<file path="config.mk">
export PLATFORM = asap7
export DESIGN_NAME = ifu_bpu
export DESIGN_NICKNAME = d
export VERILOG_FILES = /design/src/rtl/ifu_bpu.sv
export SDC_FILE = /design/constraint.sdc
export NUM_CORES = 1
export LEC_CHECK = 0
export BUFFER_PORTS_ARGS = -buffer_cell BUFx2_ASAP7_75t_R
export CAP_MARGIN = 0
export CORE_MARGIN = 1
export CORE_UTILIZATION = 25
export CORNER = TC
export CTS_CLUSTER_DIAMETER = 5
export DETAILED_ROUTE_END_ITERATION = 16
export SLEW_MARGIN = 5
export SYNTH_ARGS = -nofsm -noshare
export SYNTH_HDL_FRONTEND = slang
export SYNTH_SLANG_ARGS = --single-unit
</file>
<file path="constraint.sdc">
# times in ps, capacitances in fF
create_clock -name clk -period 776 [get_ports clk]
set_clock_uncertainty 15 [all_clocks]
set_input_delay 77.6 -clock clk [delete_from_list [all_inputs] [get_ports clk]]
set_output_delay 77.6 -clock clk [all_outputs]
set_load 0.5 [all_outputs]
</file>
<file path="src/rtl/ifu_bpu.sv">
// ifu_bpu: static branch predictor for JAL/JALR/Bxx with JALR rs1 hazard resolution.
// Optional macro SIMPLECORE_BPU_JALR_XN_EN enables resolving xn JALR through a read port 1 borrow.
module ifu_bpu #(
  parameter int PC_SIZE     = 32,
  parameter int XLEN        = 32,
  parameter int RFIDX_WIDTH = 5
) (
  input  logic                   clk,
  input  logic                   rst_n,
  input  logic                   i_valid,
  input  logic [PC_SIZE-1:0]     i_pc,
  input  logic                   dec_bjp,
  input  logic                   dec_jal,
  input  logic                   dec_jalr,
  input  logic                   dec_bxx,
  input  logic [RFIDX_WIDTH-1:0] dec_jalr_rs1idx,
  input  logic [XLEN-1:0]        dec_bjp_imm,
  input  logic [XLEN-1:0]        rf2bpu_x1,
  input  logic [XLEN-1:0]        rf2bpu_rs1,
  input  logic                   oitf_empty,
  input  logic                   ir_empty,
  input  logic                   ir_rs1en,
  input  logic                   ir_rden,
  input  logic [RFIDX_WIDTH-1:0] ir_rdidx,
  input  logic                   flush_req,
  output logic                   bpu_wait,
  output logic                   prdt_valid,
  output logic                   prdt_taken,
  output logic [PC_SIZE-1:0]     prdt_pc,
  output logic                   bpu2rf_rs1_ena,
  output logic [RFIDX_WIDTH-1:0] bpu2rf_rs1_idx
);
  typedef enum logic [2:0] {S_IDLE, S_WAIT_X1, S_WAIT_XN, S_RF_REQ, S_RF_RD} state_t;
  state_t state, state_nxt;
  logic bjp_v, rs1_x0, rs1_x1, ir_wr, dep_x1, jalr_xn, xn_fall, live, fire, wait_c, taken_c, jalr_tgt;
  logic [XLEN-1:0] base, op1, op2, sum, tgt;
  assign bjp_v   = i_valid & dec_bjp;
  assign rs1_x0  = dec_jalr_rs1idx == '0;
  assign rs1_x1  = dec_jalr_rs1idx == RFIDX_WIDTH'(1);
  assign ir_wr   = ~ir_empty & ir_rden;
  assign dep_x1  = ~oitf_empty | (ir_wr & (ir_rdidx == RFIDX_WIDTH'(1)));
  assign jalr_xn = dec_jalr & ~rs1_x0 & ~rs1_x1;
  assign live    = rst_n & ~flush_req;
`ifdef SIMPLECORE_BPU_JALR_XN_EN
  logic xn_ready;
  assign xn_fall        = 1'b0;
  assign xn_ready       = oitf_empty & ~(ir_wr & (ir_rdidx == dec_jalr_rs1idx)) & (ir_empty | ~ir_rs1en);
  assign bpu2rf_rs1_ena = live & (state == S_RF_REQ);
  assign bpu2rf_rs1_idx = dec_jalr_rs1idx;
  assign base           = (state == S_RF_RD) ? rf2bpu_rs1 : rs1_x0 ? '0 : rf2bpu_x1;
`else
  logic unused_xn;
  assign xn_fall        = jalr_xn;
  assign bpu2rf_rs1_ena = 1'b0;
  assign bpu2rf_rs1_idx = '0;
  assign base           = rs1_x0 ? '0 : rf2bpu_x1;
  assign unused_xn      = ^{rf2bpu_rs1, ir_rs1en};
`endif
  always_comb begin
    state_nxt = state;
    fire      = 1'b0;
    wait_c    = 1'b0;
    case (state)
      S_IDLE: if (bjp_v) begin
        if (dec_jalr & rs1_x1 & dep_x1) begin
          wait_c    = 1'b1;
          state_nxt = S_WAIT_X1;
        end
`ifdef SIMPLECORE_BPU_JALR_XN_EN
        else if (jalr_xn) begin
          wait_c    = 1'b1;
          state_nxt = S_WAIT_XN;
        end
`endif
        else fire = 1'b1;
      end
      S_WAIT_X1: begin
        fire      = ~dep_x1;
        wait_c    = dep_x1;
        state_nxt = dep_x1 ? S_WAIT_X1 : S_IDLE;
      end
`ifdef SIMPLECORE_BPU_JALR_XN_EN
      S_WAIT_XN: begin
        wait_c    = 1'b1;
        state_nxt = xn_ready ? S_RF_REQ : S_WAIT_XN;
      end
      S_RF_REQ: begin
        wait_c    = 1'b1;
        state_nxt = S_RF_RD;
      end
      S_RF_RD: begin
        fire      = 1'b1;
        state_nxt = S_IDLE;
      end
`endif
      default: state_nxt = S_IDLE;
    endcase
    if (flush_req) state_nxt = S_IDLE;
  end
  // JALR (except the no-wait xn fallback) adds to its base; not-taken Bxx and fallback use pc+4
  assign jalr_tgt   = dec_jalr & ~xn_fall;
  assign op1        = jalr_tgt ? base : XLEN'(i_pc);
  assign op2        = (xn_fall | (dec_bxx & ~dec_bjp_imm[XLEN-1])) ? XLEN'(4) : dec_bjp_imm;
  assign sum        = op1 + op2;
  assign tgt        = jalr_tgt ? {sum[XLEN-1:1], 1'b0} : sum;
  assign taken_c    = dec_jal | jalr_tgt | (dec_bxx & dec_bjp_imm[XLEN-1]);
  assign prdt_valid = live & fire;
  assign bpu_wait   = live & wait_c;
  assign prdt_taken = prdt_valid & taken_c;
  assign prdt_pc    = prdt_valid ? PC_SIZE'(tgt) : '0;
  always_ff @(posedge clk or negedge rst_n)
    if (!rst_n) state <= S_IDLE;
    else state <= state_nxt;
  always_ff @(posedge clk)
    if (rst_n && state != S_IDLE) assert (i_valid);
endmodule
</file>
==> flow_summary.toml, run 1 <==
[layout]
fill_cells = 1447
areaGrowthSynthToFinish_pct = 16.71
drive_gt1_frac = 0.4454
multi_input_area_sq_um = 64.88
top_regs = "state: 1 flops"
regMostFlops = "state"
n_antenna_cell = 0
seqCellArea_sq_um = 0.3791
largest_reg_flops = 1
final_net_count = 941

[grt]
grt_max_degree = 81
overflow = 0
grt_pass1_wl_um = 3238
grt_pass1_vias = 6414
grt_usage = 0.06930

[synth]
ys_seq_area_frac = 0.005324
post-synth-top-count-cell = "AND2x2"
syn_area_sq_um = 71.21
netlist_top_cells_count = "AND2x2 (58), INVx1 (49), NAND2x1 (49)"
avgSynthCellArea_sq_um = 0.1066
synthTopCellsByArea = "AND2x2 (7.1%), AO221x1 (6.1%), NAND2x1 (6.0%), OA21x2 (5.6%), OAI21x1 (5.4%)"
ys_warn_count = 1
synthDistinctLibCells = 45
yosys.area.top_type_share = 0.07125
yosysTopAreaCell = "AND2x2"
synth_cells = 668
synth-async-reset-ratio = 1.000
synth_seq_cells = 1
ys.flop_type = "DFFASRHQNx1"

[timing]
setup_viol_count_final = 0
slew_violations = 0
setup_tns_ps = 0
rsz0062_at_grt = "false"
fin_ws_ps = 110.1
worst_pin_slew_ps = 143.4
slew_headroom = 0.5517
fmax_mhz = 1502
min_period_ps = 665.9
hold_violations = 0
post-route-period-util = 0.8581

[critical_path]
cpMostUsedCell = "BUFx2"
crit_type = "primary input to output port"
cp_cell_sequence = "BUFx2 -> NAND2x1 -> BUFx3 -> NOR3x1 -> NOR2x1 -> FAx1 -> AO221x1 -> MAJx2 -> AO31x2 -> AND5x1 -> OA31x2 -> OR3x1 -> AND3x2 -> BUFx2"
reg2reg_slack_ps = 637
end_kind = "output port"
crit_path_max_incr_delay_ps = 58
cp.arrival_ps = 573
r2r_cells = 2
cp_slowest_cell = "NAND2x1"
start_kind = "primary input"
r2r_start = "state[0]"
crit_fanout = 21
reg2reg_to = "state[0]"
cp.required_ps = 683

[detailed_routing]
drt_iter0_drc = 146
dr.pass1.iters = 4
avgRoutedWirePerCell_um = 2.337
vias = 6827
avgViaCountPerCell = 7.486
drc = 0
drt_wl_total_um = 2131
ant_nets = 0

[status]
outcome = "finished clean"

[floorplanning]
die_h_um = 18.88
die_area_sq_um = 356.3
ioPinCount = 191
die_x_um = 18.88
fp-row-count = 62
start_util = 0.2525
core_sq_um = 282.0

[clock_network]
holdBufCountCts = 0
clk_latency_ps = 0.04
clk_pin_slew_ps = 0.1
cts_setup_buffers = 0
cts-resized-gates = 0

[pwr]
power.leakage_nw = 65.67
vdd_drop_max_mv = 0.2056
power_density_nw_per_um2 = 1318

[min_path]
hp-class = "primary input to async pin"

[placed_design]
io_buffers = 151
dp_hpwl_um = 1836
gp_congestion = 0.5592
post-place-ws_ps = 112.9

[run]
drv_cap = 0
[through the flow]
stage	hold slack, ps	util	instances	total power, mW	instance area (sq um)
floorplan	41.44	-	673	0.08799	71.43
global placement	55.29	0.2947	912	0.1088	83.11
detailed placement	55.49	0.2947	912	0.1094	83.11
CTS	55.49	0.2947	912	0.1095	83.11
global route	55.91	0.2947	912	0.1145	83.11
finish	55.38	0.2947	912	0.1095	83.11
[area by class of cell]
class                           count  share of cell area
Timing Repair Buffer              157              0.1416
Multi-Input combinational cell    574              0.7807
Sequential cell                     1            0.004561
Inverter                           49             0.02596
Tie cell                            7            0.003684
Tap cell                          124             0.04351
[worst max-delay path: cells and delay by family]
kind            cells  cell delay [ps]
compound gates      3              102
fa+ha+maj           2               73
buf+inv             3              112
simple gates        6              196
[routing by layer]
metal	part of all wire	wire length [um]	vias up	GRT usage
M7	0	0	-	0
M6	0	0	0	0
M5	0.038	82	0	0.01425
M4	0.093	199	83	0.02071
M3	0.48	1022	398	0.1445
M2	0.39	826	3622	0.1549
M1	-	-	2724	-
[cells in the final DEF, fill, tap and decap left out, drive strengths merged, types with 6 or more instances in the layout]
| master | Yosys | routed |
|---|---|---|
| NAND3 | 16 | 16 |
| AOI21 | 29 | 29 |
| BUF | 42 | 157 |
| AND2 | 58 | 58 |
| AOI221 | 6 | 6 |
| NAND2 | 49 | 49 |
| AO21 | 42 | 42 |
| OA21 | 39 | 39 |
| MAJ | 15 | 15 |
| OAI21 | 33 | 33 |
| NOR2 | 16 | 16 |
| AO221 | 30 | 30 |
| OR2 | 17 | 17 |
| AND4 | 31 | 31 |
| NOR3 | 14 | 14 |
| TIELO | 1 | 6 |
| XNOR2 | 22 | 22 |
| OR4 | 17 | 17 |
| AND3 | 45 | 45 |
| AOI22 | 7 | 7 |
| OA211 | 10 | 10 |
| AOI211 | 7 | 7 |
| OR3 | 32 | 32 |
| INV | 49 | 49 |
| XOR2 | 11 | 11 |
[kinds of logic (layout without fill, tap and decap cells)]
| logic type | Yosys count | count (layout) | share of synthesized area |
|---|---|---|---|
| other | 2 | 7 | 0.001229 |
| adders and majority gates | 16 | 16 | 0.03051 |
| AOI/OAI and AO/OA | 226 | 226 | 0.3958 |
| buffers and inverters | 91 | 206 | 0.08231 |
| xor gates and xnor gates | 33 | 33 | 0.07432 |
| and+or+nand+nor | 299 | 299 | 0.4105 |
| DFF | 1 | 1 | 0.005324 |
[worst max path at each step]
stage	from	endpoint	slack (ps)	cells after the start
2_1_floorplan	dec_jalr_rs1idx[3]	prdt_pc[22]	145	15
3_3_place_gp	dec_jalr	prdt_pc[22]	114	14
3_5_place_dp	dec_jalr	prdt_pc[22]	113	14
4_1_cts	dec_jalr	prdt_pc[22]	113	14
5_1_grt	dec_jalr	prdt_pc[22]	93	14
6_report	dec_jalr	prdt_pc[22]	110	14
[where the power goes]
| part | internal (mW) | switching [mW] | total, mW |
|---|---|---|---|
| clock | 0 | 0 | 0 |
| sequential | 0.000844 | 0.00000230 | 0.000846 |
| combinational | 0.0507 | 0.0579 | 0.109 |
| total | 0.0515 | 0.0579 | 0.110 |
(Power assumes the default switching activity.)
==> run 2, diff against run 1 <==
--- a/config.mk
+++ b/config.mk
@@ -12,7 +12,8 @@
 export CORNER = TC
 export CTS_CLUSTER_DIAMETER = 5
 export DETAILED_ROUTE_END_ITERATION = 16
-export SLEW_MARGIN = 5
+export SETUP_SLACK_MARGIN = 5.0
+export SLEW_MARGIN = 0
 export SYNTH_ARGS = -nofsm -noshare
 export SYNTH_HDL_FRONTEND = slang
 export SYNTH_SLANG_ARGS = --single-unit
==> constraint.sdc (replaced) <==
# times in ps, capacitances in fF
create_clock -name clk -period 545 [get_ports clk]
set_clock_uncertainty 15 [all_clocks]
set_input_delay 54.5 -clock clk [delete_from_list [all_inputs] [get_ports clk]]
set_output_delay 54.5 -clock clk [all_outputs]
set_load 0.5 [all_outputs]
==> run 2 against run 1 <==
Compared with the run above: worst setup slack worse by 110 ps; final area grew 19%; flip-flop and latch count unchanged; critical path depth unchanged; power is 76% higher; die area unchanged; register-to-register slack worse by 230 ps; first-iteration DRC count rose by 25%; hold slack lost 23 ps; via count grew 11%; combinational power up 75%; largest power group unchanged.
==> flow_summary.toml, run 2 (synthesized netlist as in run 1, its figures left out) <==
[status]
outcome = "finished clean"

[timing]
hold_violations = 0
setup_viol_count_final = 0
fin_ws_ps = 2.827
worst_pin_slew_ps = 62.74
post-route-period-util = 0.9948
slew_violations = 0
slew_headroom = 0.8039
min_period_ps = 542.2
rsz0062_at_grt = "true"
fmax_mhz = 1844
setup_tns_ps = 0
holdWs_ps = 31.99

[grt]
grt_pass1_wl_um = 3520
grt_max_degree = 38
grt_pass1_vias = 7246
grt_usage = 0.07456
overflow = 0

[critical_path]
cp_cell_sequence = "BUFx6f -> OR4x2 -> BUFx12f -> BUFx3 -> OR3x1 -> BUFx6f -> AOI22x1 -> AO221x1 -> AO31x2 -> AO221x1 -> AO221x1 -> XNOR2x2 -> AND2x2 -> BUFx2"
cp.arrival_ps = 473
reg2reg_slack_ps = 406
start_kind = "primary input"
crit_path_max_incr_delay_ps = 62
cp_num_buf_inv = 5
r2r_cells = 2
cpMostUsedCell = "AO221x1"
crit_fanout = 25
reg2reg_to = "state[0]"
cp.required_ps = 476
r2r_start = "state[0]"
cp_top_family = "compound AO/OA/AOI/OAI gates"
cp_slowest_cell = "OR4x2"
end_kind = "output port"
worstSetupPathDepth = 14
crit_end = "prdt_pc[26]"
crit_start = "dec_jalr_rs1idx[1]"
crit_type = "primary input to output port"

[floorplanning]
fp-row-count = 62
core_sq_um = 282.0
die_h_um = 18.88
ioPinCount = 191
die_area_sq_um = 356.3
die_x_um = 18.88
start_util = 0.2525

[detailed_routing]
vias = 7588
drt_iter0_drc = 183
avgViaCountPerCell = 7.085
dr.pass1.iters = 4
avgRoutedWirePerCell_um = 2.127
drc = 0
drt_wl_total_um = 2278
ant_nets = 0

[layout]
drive_gt1_frac = 0.5502
top_regs = "state: 1 flops"
n_antenna_cell = 0
fill_cells = 1449
areaGrowthSynthToFinish_pct = 38.92
regMostFlops = "state"
multi_input_area_sq_um = 65.35
seqCellArea_sq_um = 0.3791
final_common_cell = "BUFx3"
final_net_count = 1100
final_cell_mix = "BUFx3 (158), BUFx2 (137), AND2x2 (58)"
largest_reg_flops = 1
final_cell_area_sq_um = 98.93
fin_util = 0.3508

[clock_network]
holdBufCountCts = 0
clk_pin_slew_ps = 0.2
clk_latency_ps = 0.07

[run]
drv_cap = 0

[placed_design]
gp_congestion = 0.5753
dp_hpwl_um = 1985
post_dp_cell_area_sq_um = 96.58
io_buffers = 151
post-place-ws_ps = -14.78

[pwr]
power.leakage_nw = 92.25
power_density_nw_per_um2 = 1946
vdd_drop_max_mv = 0.4388

[min_path]
hp-class = "primary input to async pin"
-- run 2: routing by layer --
metal,vias up,wire length [um],track usage
M6,0,0,0
M4,87,216,0.01722
M5,0,69,0.01163
M3,410,1113,0.1606
M1,3041,-,-
M2,4050,878,0.1684
M7,-,0,0
-- run 2: worst min path at each step --
stage                      from        to  cells past startpoint
final                     rst_n  state[0]                      1
after global routing      rst_n  state[0]                      1
after detailed placement  rst_n  state[0]                      1
after global placement    rst_n  state[0]                      1
after CTS                 rst_n  state[0]                      1
after floorplan           rst_n  state[0]                      0
-- run 2: final cells by class --
cell class | count | area share
multi-input cells | 574 | 0.6606
inverters | 49 | 0.02196
repair buffers | 316 | 0.2740
flip-flops and latches | 1 | 0.003832
well taps | 124 | 0.03655
tie cells | 7 | 0.003095
-- run 2: metrics by stage --
stage | cells | power (mW)
finish | 1071 | 0.1925
detailed placement | 1058 | 0.1882
floorplan | 673 | 0.1261
global route | 1071 | 0.2008
global placement | 1058 | 0.1871
CTS | 1068 | 0.1915
-- run 2: power by group --
part	switching, mW	internal [mW]	leakage, nW
sequential	0.00000345	0.00120	0.140
clock	0	0	0
combinational	0.0901	0.101	92.1
total	0.0902	0.102	92.2
-- run 2: timing repair --
item	4_1_cts	5_1_grt
setup buffers	8	4
gates cloned	2	0
gates resized for setup	22	14
endpoints found under the setup margin	16	18
pin swaps	17	24
-- run 2: worst register-to-register path, stage by stage, from the launching register on --
cell and delay (ps):
DFFASRHQNx1 64, AOI21x1 19, AND2x2 22
==> run 3, diff against run 2 <==
==> constraint.sdc (replaced) <==
# times in ps, capacitances in fF
create_clock -name clk -period 690 [get_ports clk]
set_clock_uncertainty 15 [all_clocks]
set_input_delay 69 -clock clk [delete_from_list [all_inputs] [get_ports clk]]
set_output_delay 69 -clock clk [all_outputs]
set_load 0.5 [all_outputs]
==> run 3 against run 2 <==
Compared with the run above: register-to-register slack improved by 150 ps; wire length decreased by 6.5%; final area shrank 16%; hold slack improved by 15 ps; flip-flop and latch count unchanged; combinational power shrank 36%; via count is 10% lower; critical path depth decreased by 2; worst setup slack improved by 69 ps; utilization down 5.5 points; die area unchanged; critical path type unchanged; highest routed layer unchanged.
==> flow_summary.toml, run 3 (synthesized netlist as in run 1, its figures left out) <==
[min_path]
hp-class = "primary input to async pin"

[critical_path]
reg2reg_to = "state[0]"
crit_start = "dec_jalr_rs1idx[3]"
crit_end = "prdt_pc[26]"
r2r_cells = 2
reg2reg_slack_ps = 551
cp.required_ps = 606
r2r_start = "state[0]"
cp.arrival_ps = 534
crit_fanout = 70
start_kind = "primary input"
crit_type = "primary input to output port"
end_kind = "output port"

[pwr]
seqPwrFrac = 0.008
comb_power_share = 0.992
internal-power_mw = 0.05851
swShare = 0.5266
power.leakage_nw = 66.18
pwr-share-clk = 0
p_switching_mw = 0.06516
vdd_drop_max_mv = 0.2131
power_density_nw_per_um2 = 1482

[timing]
setup_viol_count_final = 0
holdWs_ps = 46.75
min_period_ps = 618.2
fmax_mhz = 1618
worst_pin_slew_ps = 128.0
slew_headroom = 0.6000
setup_tns_ps = 0
slew_violations = 0
rsz0062_at_grt = "false"
post-route-period-util = 0.8959
hold_violations = 0

[clock_network]
cts-resized-gates = 0
clk_latency_ps = 0.04
cts_setup_buffers = 0
clk_pin_slew_ps = 0.1
holdBufCountCts = 0

[layout]
n_antenna_cell = 0
top_regs = "state: 1 flops"
final_cell_mix = "BUFx2 (151), AND2x2 (58), NAND2x1 (49)"
areaGrowthSynthToFinish_pct = 17.28
largest_reg_flops = 1
final_common_cell = "BUFx2"
regMostFlops = "state"
final_net_count = 945
drive_gt1_frac = 0.4482
final_cells = 916

[detailed_routing]
dr.pass1.iters = 4
drt_wl_total_um = 2129
ant_nets = 0
vias = 6825
drt_iter0_drc = 148
avgViaCountPerCell = 7.451
avgRoutedWirePerCell_um = 2.324
wl_m3_um = 1036
drc = 0
wl_m2_um = 809
wl_m4_um = 206

[grt]
grt_pass1_wl_um = 3223
grt_pass1_vias = 6416
overflow = 0
grt_usage = 0.06890
grt_max_degree = 71

[floorplanning]
ioPinCount = 191
start_util = 0.2525
die_area_sq_um = 356.3
fp-row-count = 62
core_sq_um = 282.0
die_h_um = 18.88
die_x_um = 18.88

[placed_design]
gp_congestion = 0.5710
dp_hpwl_um = 1855
io_buffers = 151
placed_cells = 916

[run]
drv_cap = 0

[status]
outcome = "finished clean"
==> run 3: cell count changes in the layout (fill, tap and decap cells not counted), moves of 2 or more <==
cell | previous run | this run
AND3x1 | 40 | 42
AND3x2 | 5 | 3
BUFx4f | 2 | 0
BUFx3 | 158 | 6
BUFx12f | 2 | 0
OR3x1 | 29 | 31
BUFx2 | 137 | 151
BUFx6f | 16 | 3
OR3x2 | 3 | 1
==> run 3: worst max-delay path, stage by stage <==
cell and delay [ps]:
BUFx2 15, OR4x1 49, BUFx6f 47, OR3x1 65, NAND3x1 33, AND4x2 53
AND3x1 43, AND4x1 33, AO221x1 28, XNOR2x2 35, AND2x2 19, BUFx2 19
==> run 3: power by group through the flow <==
stage                     Clock [mW]  Sequential [mW]  Combinational, mW
after global placement             0         0.000952              0.122
after CTS                          0         0.000952              0.123
after global routing               0         0.000952              0.128
after detailed placement           0         0.000952              0.123
after floorplan                    0         0.000952             0.0980
final                              0         0.000952              0.123
==> run 3: worst min-delay path by stage <==
stage	startpoint	end	slack, ps	cells after the start
2_1_floorplan	rst_n	state[0]	33	0
3_3_place_gp	rst_n	state[0]	47	1
3_5_place_dp	rst_n	state[0]	47	1
4_1_cts	rst_n	state[0]	47	1
5_1_grt	rst_n	state[0]	47	1
6_report	rst_n	state[0]	47	1
==> run 3: stage by stage <==
| stage | utilization | instance area [sq um] | power [mW] | setup WS, ps |
|---|---|---|---|---|
| global placement | 0.2961 | 83.51 | 0.1231 | 75.92 |
| CTS | 0.2961 | 83.51 | 0.1238 | 76.00 |
| detailed placement | 0.2961 | 83.51 | 0.1237 | 76.22 |
| global route | 0.2961 | 83.51 | 0.1293 | 57.85 |
| finish | 0.2961 | 83.51 | 0.1237 | 71.83 |
| floorplan | - | 71.43 | 0.09895 | 75.95 |
==> run 3: cell type report <==
type | instances | area [sq um]
fill | 1397 | 198.5
multi-input combinational | 574 | 64.88
timing repair buffer | 161 | 12.17
tap | 124 | 3.616
inverter | 49 | 2.158
sequential | 1 | 0.3791
tie | 7 | 0.3062
==> run 3: metal layers <==
| layer | part of all wire | global-route usage | vias up |
|---|---|---|---|
| M1 | - | - | 2732 |
| M7 | 0 | 0 | - |
| M2 | 0.38 | 0.1499 | 3611 |
| M3 | 0.49 | 0.1481 | 401 |
| M6 | 0 | 0 | 0 |
| M4 | 0.097 | 0.02092 | 81 |
| M5 | 0.036 | 0.01276 | 0 |
